--- src/rtl/debounce_capture_pkg.sv ---
// Shared definitions for the debounce_capture block: FSM state encoding,
// default geometry and the width of the optional commit counter.
package debounce_pkg;

    // Controller states; busy is simply "state is not ST_IDLE".
    typedef enum logic [1:0] {
        ST_IDLE   = 2'd0,
        ST_SETTLE = 2'd1,
        ST_COMMIT = 2'd2
    } state_t;

    localparam int DEF_WIDTH           = 4;
    localparam int DEF_SYNC_STAGES     = 2;
    localparam int DEF_DEBOUNCE_CYCLES = 16;

    // Width of the saturating commit counter (DBC_CHANGE_COUNT_EN builds).
    localparam int CHG_CNT_W = 8;

endpackage

--- src/rtl/debounce_capture_if.sv ---
// Signal bundle between the raw-pin side and the debounce_capture block.
// The slave modport is the debouncer; the master modport drives raw_in and
// observes the committed value. change_cnt exists only when
// DBC_CHANGE_COUNT_EN is defined.
interface debounce_capture_if
    import debounce_pkg::*;
#(
    parameter int WIDTH = DEF_WIDTH
);
    logic [WIDTH-1:0]     raw_in;
    logic [WIDTH-1:0]     out;
    logic                 out_valid;
    logic                 busy;
`ifdef DBC_CHANGE_COUNT_EN
    logic [CHG_CNT_W-1:0] change_cnt;
`endif

    modport slave (
        input  raw_in,
        output out,
        output out_valid,
`ifdef DBC_CHANGE_COUNT_EN
        output change_cnt,
`endif
        output busy
    );

    modport master (
        output raw_in,
        input  out,
        input  out_valid,
`ifdef DBC_CHANGE_COUNT_EN
        input  change_cnt,
`endif
        input  busy
    );

endinterface

--- src/rtl/debounce_capture_sync_chain.sv ---
// Multi-flop synchroniser for the asynchronous raw input vector.
// Every stage resets to zero; only the last stage is meant to be used.
module sync_chain #(
    parameter int WIDTH       = 4,
    parameter int SYNC_STAGES = 2
) (
    input  logic             clk,
    input  logic             rst,
    input  logic [WIDTH-1:0] d_i,
    output logic [WIDTH-1:0] q_o
);

    logic [WIDTH-1:0] stage_q [SYNC_STAGES];

    // Shift the raw vector through SYNC_STAGES flops to resolve metastability.
    always_ff @(posedge clk or posedge rst) begin
        if (rst) begin
            for (int i = 0; i < SYNC_STAGES; i++) begin
                stage_q[i] <= '0;
            end
        end else begin
            stage_q[0] <= d_i;
            for (int i = 1; i < SYNC_STAGES; i++) begin
                stage_q[i] <= stage_q[i-1];
            end
        end
    end

    assign q_o = stage_q[SYNC_STAGES-1];

endmodule

--- src/rtl/debounce_capture.sv ---
// debounce_capture: synchronises and debounces a raw input vector, committing
// a new value to out only after it has been stable for DEBOUNCE_CYCLES
// consecutive cycles, with a one-cycle out_valid pulse per commit.
// Optional feature macro: DBC_CHANGE_COUNT_EN adds a saturating 8-bit count
// of commits on change_cnt.
module debounce_capture
    import debounce_pkg::*;
#(
    parameter int WIDTH           = DEF_WIDTH,
    parameter int SYNC_STAGES     = DEF_SYNC_STAGES,
    parameter int DEBOUNCE_CYCLES = DEF_DEBOUNCE_CYCLES
) (
    input  logic               clk,
    input  logic               rst,
    debounce_capture_if.slave  bus
);

    localparam int             CNT_W   = $clog2(DEBOUNCE_CYCLES + 1);
    localparam logic [CNT_W-1:0] CNT_MAX = CNT_W'(DEBOUNCE_CYCLES);
    localparam logic [CNT_W-1:0] CNT_ONE = CNT_W'(1);

    logic [WIDTH-1:0] s;
    logic [WIDTH-1:0] candidate_q;
    logic [WIDTH-1:0] out_q;
    logic [CNT_W-1:0] cnt_q;
    logic             out_valid_q;
    state_t           state_q;
    logic             commit_now;

    sync_chain #(
        .WIDTH       (WIDTH),
        .SYNC_STAGES (SYNC_STAGES)
    ) u_sync (
        .clk (clk),
        .rst (rst),
        .d_i (bus.raw_in),
        .q_o (s)
    );

    // The candidate has survived the full window and is still different from out.
    assign commit_now = (state_q == ST_SETTLE) && (s != out_q) &&
                        (s == candidate_q) && (cnt_q == CNT_MAX);

    // Settle/commit controller with the stability counter and output registers.
    always_ff @(posedge clk or posedge rst) begin
        if (rst) begin
            state_q     <= ST_IDLE;
            candidate_q <= '0;
            cnt_q       <= '0;
            out_q       <= '0;
            out_valid_q <= 1'b0;
        end else begin
            out_valid_q <= 1'b0;
            case (state_q)
                ST_IDLE: begin
                    if (s != out_q) begin
                        candidate_q <= s;
                        cnt_q       <= CNT_ONE;
                        state_q     <= ST_SETTLE;
                    end
                end
                ST_SETTLE: begin
                    if (s == out_q) begin
                        // Input bounced back to the committed value: abandon.
                        cnt_q   <= '0;
                        state_q <= ST_IDLE;
                    end else if (s != candidate_q) begin
                        // Any bit moving restarts the window for the whole vector.
                        candidate_q <= s;
                        cnt_q       <= CNT_ONE;
                    end else if (commit_now) begin
                        out_q       <= candidate_q;
                        out_valid_q <= 1'b1;
                        state_q     <= ST_COMMIT;
                    end else begin
                        cnt_q <= cnt_q + CNT_ONE;
                    end
                end
                ST_COMMIT: begin
                    // One dead cycle after a commit; s is deliberately ignored.
                    cnt_q   <= '0;
                    state_q <= ST_IDLE;
                end
                default: begin
                    cnt_q   <= '0;
                    state_q <= ST_IDLE;
                end
            endcase
        end
    end

    assign bus.out       = out_q;
    assign bus.out_valid = out_valid_q;
    assign bus.busy      = (state_q != ST_IDLE);

`ifdef DBC_CHANGE_COUNT_EN
    logic [CHG_CNT_W-1:0] change_cnt_q;
    logic [CHG_CNT_W-1:0] change_cnt_d;

    // Saturating increment on every commit.
    always_comb begin
        change_cnt_d = change_cnt_q;
        if (commit_now && (change_cnt_q != {CHG_CNT_W{1'b1}})) begin
            change_cnt_d = change_cnt_q + CHG_CNT_W'(1);
        end
    end

    // Commit counter register, cleared only by reset.
    always_ff @(posedge clk or posedge rst) begin
        if (rst) begin
            change_cnt_q <= '0;
        end else begin
            change_cnt_q <= change_cnt_d;
        end
    end

    assign bus.change_cnt = change_cnt_q;
`endif

endmodule

--- src/flat_wrapper.sv ---
// flat-port wrapper written by rule: the top's interface ports become plain ports
module debounce_capture_flat import debounce_pkg::*;
#(
    parameter int WIDTH           = DEF_WIDTH,
    parameter int SYNC_STAGES     = DEF_SYNC_STAGES,
    parameter int DEBOUNCE_CYCLES = DEF_DEBOUNCE_CYCLES
)
  (clk, rst, bus_raw_in, bus_out, bus_out_valid, bus_busy);
  debounce_capture_if #(.WIDTH(WIDTH)) bus_i ();
  input  logic clk;
  input  logic rst;
  input wire logic [$bits(bus_i.raw_in)-1:0] bus_raw_in;
  output wire logic [$bits(bus_i.out)-1:0] bus_out;
  output wire logic [$bits(bus_i.out_valid)-1:0] bus_out_valid;
  output wire logic [$bits(bus_i.busy)-1:0] bus_busy;
  assign bus_i.raw_in = bus_raw_in;
  assign bus_out = bus_i.out;
  assign bus_out_valid = bus_i.out_valid;
  assign bus_busy = bus_i.busy;
  debounce_capture #(.WIDTH(WIDTH), .SYNC_STAGES(SYNC_STAGES), .DEBOUNCE_CYCLES(DEBOUNCE_CYCLES)) u_core (.clk(clk), .rst(rst), .bus(bus_i));
endmodule
--- config.mk ---
export PLATFORM = asap7
export DESIGN_NAME = debounce_capture_flat
export DESIGN_NICKNAME = d
export VERILOG_FILES = /design/src/rtl/debounce_capture_pkg.sv /design/src/rtl/debounce_capture_if.sv /design/src/rtl/debounce_capture_sync_chain.sv /design/src/rtl/debounce_capture.sv /design/src/flat_wrapper.sv
export SDC_FILE = /design/constraint.sdc
export NUM_CORES = 1
export LEC_CHECK = 0
export ABC_CLOCK_PERIOD_IN_PS = 180
export BUFFER_PORTS_ARGS = -buffer_cell BUFx2_ASAP7_75t_R
export CORE_AREA = 0.8 0.8 6.9 7.1
export CORNER = BC
export DETAILED_ROUTE_END_ITERATION = 7
export DIE_AREA = 0 0 7.7 7.9
export HOLD_SLACK_MARGIN = 12.0
export PLACE_DENSITY = 0.84
export SETUP_SLACK_MARGIN = 40.0
export SLEW_MARGIN = 40
export SYNTH_ARGS = -nofsm -noshare
export SYNTH_HDL_FRONTEND = slang
export SYNTH_SLANG_ARGS = --single-unit
--- constraint.sdc ---
# times in ps, capacitances in fF
create_clock -name clk -period 180 [get_ports clk]
set_input_delay 18 -clock clk [delete_from_list [all_inputs] [get_ports clk]]
set_output_delay 18 -clock clk [all_outputs]
set_load 2 [all_outputs]
After elaboration in Yosys (flattened, before gate mapping)

Index checks and enable logic that the tools add are counted.

Flip-flop bits (word level): 24
Output and inout bits: 6
Logic and storage cells: 50

Add/subtract/negate cells: 1
Equality and inequality tests: 12
Multiplexer cells: 18
Bitwise logic cells: 2
Reductions and logical operators: 10

Operator list:

| operator                                             | count |
|---|---|
| 2-to-1 mux 5 bit                                     | 4 |
| 2-to-1 mux 4 bit                                     | 3 |
| one-hot mux 5 bit (2 select lines)                   | 1 |
| equality test 4 bit                                  | 2 |
| 2-to-1 mux 2 bit                                     | 4 |
| != test 4 bit                                        | 2 |
| one-hot mux 4 bit (2 select lines)                   | 1 |
| AND reduction 4 bit                                  | 2 |
| adder 5 x 1 -> 5 bit (second input constant)         | 1 |
| equality test 5 bit (second input constant)          | 1 |
| 2-to-1 mux 1 bit                                     | 4 |
| != test 2 bit (second input constant)                | 2 |
| != test 4 bit (second input constant)                | 1 |
| one-hot mux 2 bit (2 select lines)                   | 1 |
| nonzero test 2 bit                                   | 2 |
| logical AND 1 bit                                    | 3 |
| != test 3 x 2 -> 1 bit (second input constant)       | 1 |
| != test 3 bit (second input constant)                | 1 |
| AND reduction 3 bit                                  | 1 |
| equality test 2 x 1 -> 1 bit (second input constant) | 1 |
| zero test 2 bit                                      | 1 |
| != test 2 x 1 -> 1 bit (second input constant)       | 1 |
| NOT 1 bit                                            | 2 |
| AND reduction 2 bit                                  | 1 |

Longest topological paths before layout

Depth in word-level cells: 8
Gate-level depth with buffers: 5

By module

A second synthesis with hierarchy kept.

Cells, all modules: 108
Area, all modules: 16.869 um2

Modules (own cells, without submodules):

| module           | times used | cells each | area each (um2) | seq. area each (um2) |
|---|---|---|---|---|
| debounce_capture | 1          | 86         | 12.845          | 6.065 |
| sync_chain       | 1          | 22         | 4.024           | 3.033 |

Least setup slack after synthesis

Ideal clock, no wire load.

Path type: register to register
From: register u_core.u_sync.stage_q (netlist bit u_core.u_sync.q_o[0])
To: register u_core.cnt_q[4]
Data arrival time: 169.4 ps
Required time: 165.2 ps
Setup slack: -4.2 ps
Stages on the path, launching flop included: 6
Buffers on the path: 1
Clock period less this slack: 184.2 ps
Cell sequence: DFFASRHQNx1 XOR2x2 OR4x2 BUFx6f NOR2x2 AO221x2

Cells in the longest elaborated chain, start to end: 6
Elaborated cells between the ends (all ways): 13
Those cells by class: eq/ne (6); mux (3); reduce/logical (4)

Ends and longest elaborated chain:

| what                                 | line                                           | text |
|---|---|---|
| from (decl)                          | debounce_capture_sync_chain.sv:13              | `logic [WIDTH-1:0] stage_q [SYNC_STAGES];` |
| from (signal, indexed assignment)    | debounce_capture_sync_chain.sv:24              | `stage_q[i] <= stage_q[i-1];` |
| != test 4 bit                        | debounce_capture.sv:41, debounce_capture.sv:56 |  |
| logical AND 1 bit (2 in a row)       | debounce_capture.sv:41                         | `assign commit_now = (state_q == ST_SETTLE) && (s != out_q) &&` |
| logical AND 1 bit                    | debounce_capture.sv:42                         | `(s == candidate_q) && (cnt_q == CNT_MAX);` |
| != test 4 bit (no source line)       | --                                             |  |
| AND reduction 2 bit (no source line) | --                                             |  |
| to (signal assigned)                 | debounce_capture.sv:76                         | `cnt_q <= cnt_q + CNT_ONE;` |
| to (decl)                            | debounce_capture.sv:25                         | `logic [CNT_W-1:0] cnt_q;` |

Parallel ways exist; a longest one is shown, timed or not.
A chain may end at the register's enable or synchronous reset.

Worst setup path in the final report

From: register u_core.u_sync.stage_q (netlist bit u_core.u_sync.q_o[2])
To: register u_core.cnt_q[2]

Same word-level chain as after synthesis.

==> run summary <==
Status = complete, but fails checks
Failing checks = negative setup slack
CP Max Fanout = 7
Post-DRT Antenna Nets = 0
Synth cell count leaders = 24 x DFFASRHQNx1, 21 x INVx1, 8 x AND3x1, 8 x XNOR2x2, 8 x XOR2x2
CTS tree = done
Port Buffers = 11
Initial DRC count = 22
Slowest-stage cell, CP = DFFASRHQNx1
Top cell type's share of synthesized area = 0.4811
Compound-Gate Fraction of Synth Area = 0.09946
Worst Path Required = 204 ps
Adder-cell share of the synthesized area = 0
GP Congestion = 0.5257
Largest net degree at the start of global routing = 25
Final HPWL from detailed placement = 275.8 microns
Final setup violation count = 15
Power Density = 12730 nW/um^2
CTS root buf = BUFx2
Antenna cell count = 0
Total global-route track usage = 0.08122
Sequential share of the synthesized area = 0.4811
Layout Utilization = 0.7073
H-tree depth = 1
F_max = 5239 MHz
Max-slew headroom = 0.5587
CTS clock-pin slew for the worst setup and hold paths = 29 ps
Final worst slack = -10.86 ps
Rows = 23
Max Cap Viol = 0
Via count = 1375
#FFs+latches synth = 24
Hold crit path type = in2async
Placed Instances = 214
Worst Skew = 3.027 ps
Number of remaining DRC errors = 0
Critical Path Source Type = flop
Crit Path Category = reg2reg
Worst vdd ir = 4.384 mV
Mean Syn Cell Area = 0.1630 sq um
Cell count after synthesis = 116
Final min period = 190.9 ps
Via-per-instance ratio = 5.682
Number of global-route vias before repair = 1365
Simple-gate share of the synthesized area = 0.2174
GRT overflow = 0
Drt total wl = 374 microns
Slew Limit Fails = 0
Fraction of layout cells with a size suffix above 1 = 0.5000
# clock sinks = 24
Critical Path, Cell by Cell = BUFx3 -> XNOR2x2 -> AND5x2 -> AND5x1 -> AO211x2
Post-synthesis xor/xnor area fraction = 0.1357
First-pass GRT wire length = 608 microns
Layout Cells excl Fill = 242
Netlist Area Pre-Place = 18.91 sq um
Worst-skew pair later-pin latency = 36 ps
Area grow syn2layout = 40.48%
Post-layout nets = 203
Ranking of synthesized cells by area = DFFASRHQNx1 48%, XNOR2x2 6.8%, XOR2x2 6.8%
Cts bufs inserted = 3
Clock Path Buffers = 2
Core Region = 37.56 sq um
Worst slack at placement = -9.614 ps
Final Hold Vio Count = 0
Static Leak = 15.03 nW
Die Ht = 7.900 microns
Yosys cell types = 29
Worst setup EP type = flop
Synth area leader = DFFASRHQNx1
Critical path's top delay family = simple AND/OR/NAND/NOR gates
Most frequent cell after synthesis = DFFASRHQNx1
Main combinational cell family by area after synthesis = simple AND/OR/NAND/NOR gates
Die area = 60.83 sq um
CP arrival = 215 ps
RSZ-0062 raised after global routing = true
Synthesis warning total = 1
Io pins = 12
Main synth FF type = DFFASRHQNx1
DR pass1 iterations = 3
Routed len/inst = 1.545 microns
Async SR Flop Fraction = 1.000
Starting Density = 0.5035
Period utilisation layout = 1.060
Slew at the pin with the worst max-slew slack = 141.2 ps
Slowest stage delay, CP = 52 ps
Buf/Inv on CP = 1
Die Width = 7.700 microns
state kept, by name, summed over array words and instances (netlist names):
name                   flops
u_core.bus.out             4
u_core.u_sync.q_o          4
u_core.state_q             2
u_core.cnt_q               5
u_core.candidate_q         4
u_core.bus.out_valid       1
u_core.u_sync.stage_q      4
stage by stage:
stage                     instance area, sq um  TNS [ps]  power, mW  hold slack, ps
after floorplan                          20.09    -2.527     0.2052           8.028
after global placement                   23.84    -24.76     0.2216           19.06
after detailed placement                 23.84    -42.87     0.2231           19.10
after CTS                                26.10    -59.99     0.3367           12.71
after global routing                     26.56    -131.1     0.3496           12.30
final                                    26.56    -83.01     0.3381           12.50
where the power goes:
part / switching, mW / internal (mW) / total [mW]
Combinational: 0.0352 / 0.0440 / 0.0792
Sequential: 0.00586 / 0.147 / 0.153
Clock: 0.0586 / 0.0478 / 0.106
placed cells by master (no fill, tap or decap), types with 2 or more instances in the layout:
| cell | n |
|---|---|
| AND2x2 | 2 |
| AND3x1 | 8 |
| AND4x2 | 3 |
| AND5x1 | 6 |
| AND5x2 | 2 |
| AO221x2 | 2 |
| AOI21x1 | 4 |
| BUFx2 | 21 |
| BUFx3 | 33 |
| BUFx6f | 4 |
| DFFASRHQNx1 | 24 |
| INVx1 | 17 |
| INVx2 | 4 |
| NAND2x1 | 2 |
| NAND2x2 | 2 |
| OA21x2 | 4 |
| OR5x1 | 5 |
| TIEHIx1 | 24 |
| XNOR2x2 | 8 |
| XOR2x2 | 8 |
cell type report:
class                      instances  area [sq um]
sequential                        24         9.098
inverter                          21        0.9769
timing repair buffer              56         4.899
multi-input combinational         67         8.806
tie                               24         1.050
clock buffer                       4        0.3937
fill                             172         10.99
tap                               46         1.341
worst reg2reg max path: cells and delay by family (launching register included):
kind | cells | stage delay, ps
AOI/OAI and AO/OA | 1 | 18
xor gates and xnor gates | 1 | 22
and+or+nand+nor | 2 | 68
buffers and inverters | 1 | 19
DFF | 1 | 52
kinds of logic (layout without fill, tap and decap cells):
kind of cell,count (synthesis),count (layout)
xor gates and xnor gates,16,16
AOI/OAI and AO/OA,14,14
DFF,24,24
buffers and inverters,24,81
and+or+nand+nor,37,37
other,1,24
timing repair:
action / 4_1_cts / 5_1_grt
pin swaps: 15 / 5
hold buffers: 12 / 0
gates resized for setup: 11 / 4
endpoints found under the hold margin: 4 / 0
setup endpoints to repair: 21 / 21
setup buffers: 8 / 4
layer usage:
metal	vias to the layer above	global-route usage	routed length, microns
M3	72	0.2017	222
M2	751	0.1441	120
M5	0	0.02483	6
M7	-	0	0
M1	542	-	-
M6	0	0	0
M4	10	0.01876	24
final timing paths:
check                                          from                  endpoint  slack (ps)  depth (start not counted)
max                            u_core.u_sync.q_o[2]           u_core.cnt_q[2]         -11                          5
min                                             rst  u_core.u_sync.stage_q[5]          12                          2
max reg2reg                    u_core.u_sync.q_o[2]           u_core.cnt_q[2]         -11                          5
min reg2reg                u_core.u_sync.stage_q[5]      u_core.u_sync.q_o[1]          32                          1
max in group asynchronous                       rst         u_core.bus.out[3]         144                          2
min in group clk                      bus_raw_in[2]  u_core.u_sync.stage_q[6]          14                          4
Note: power is estimated with default switching activity, not from simulation.
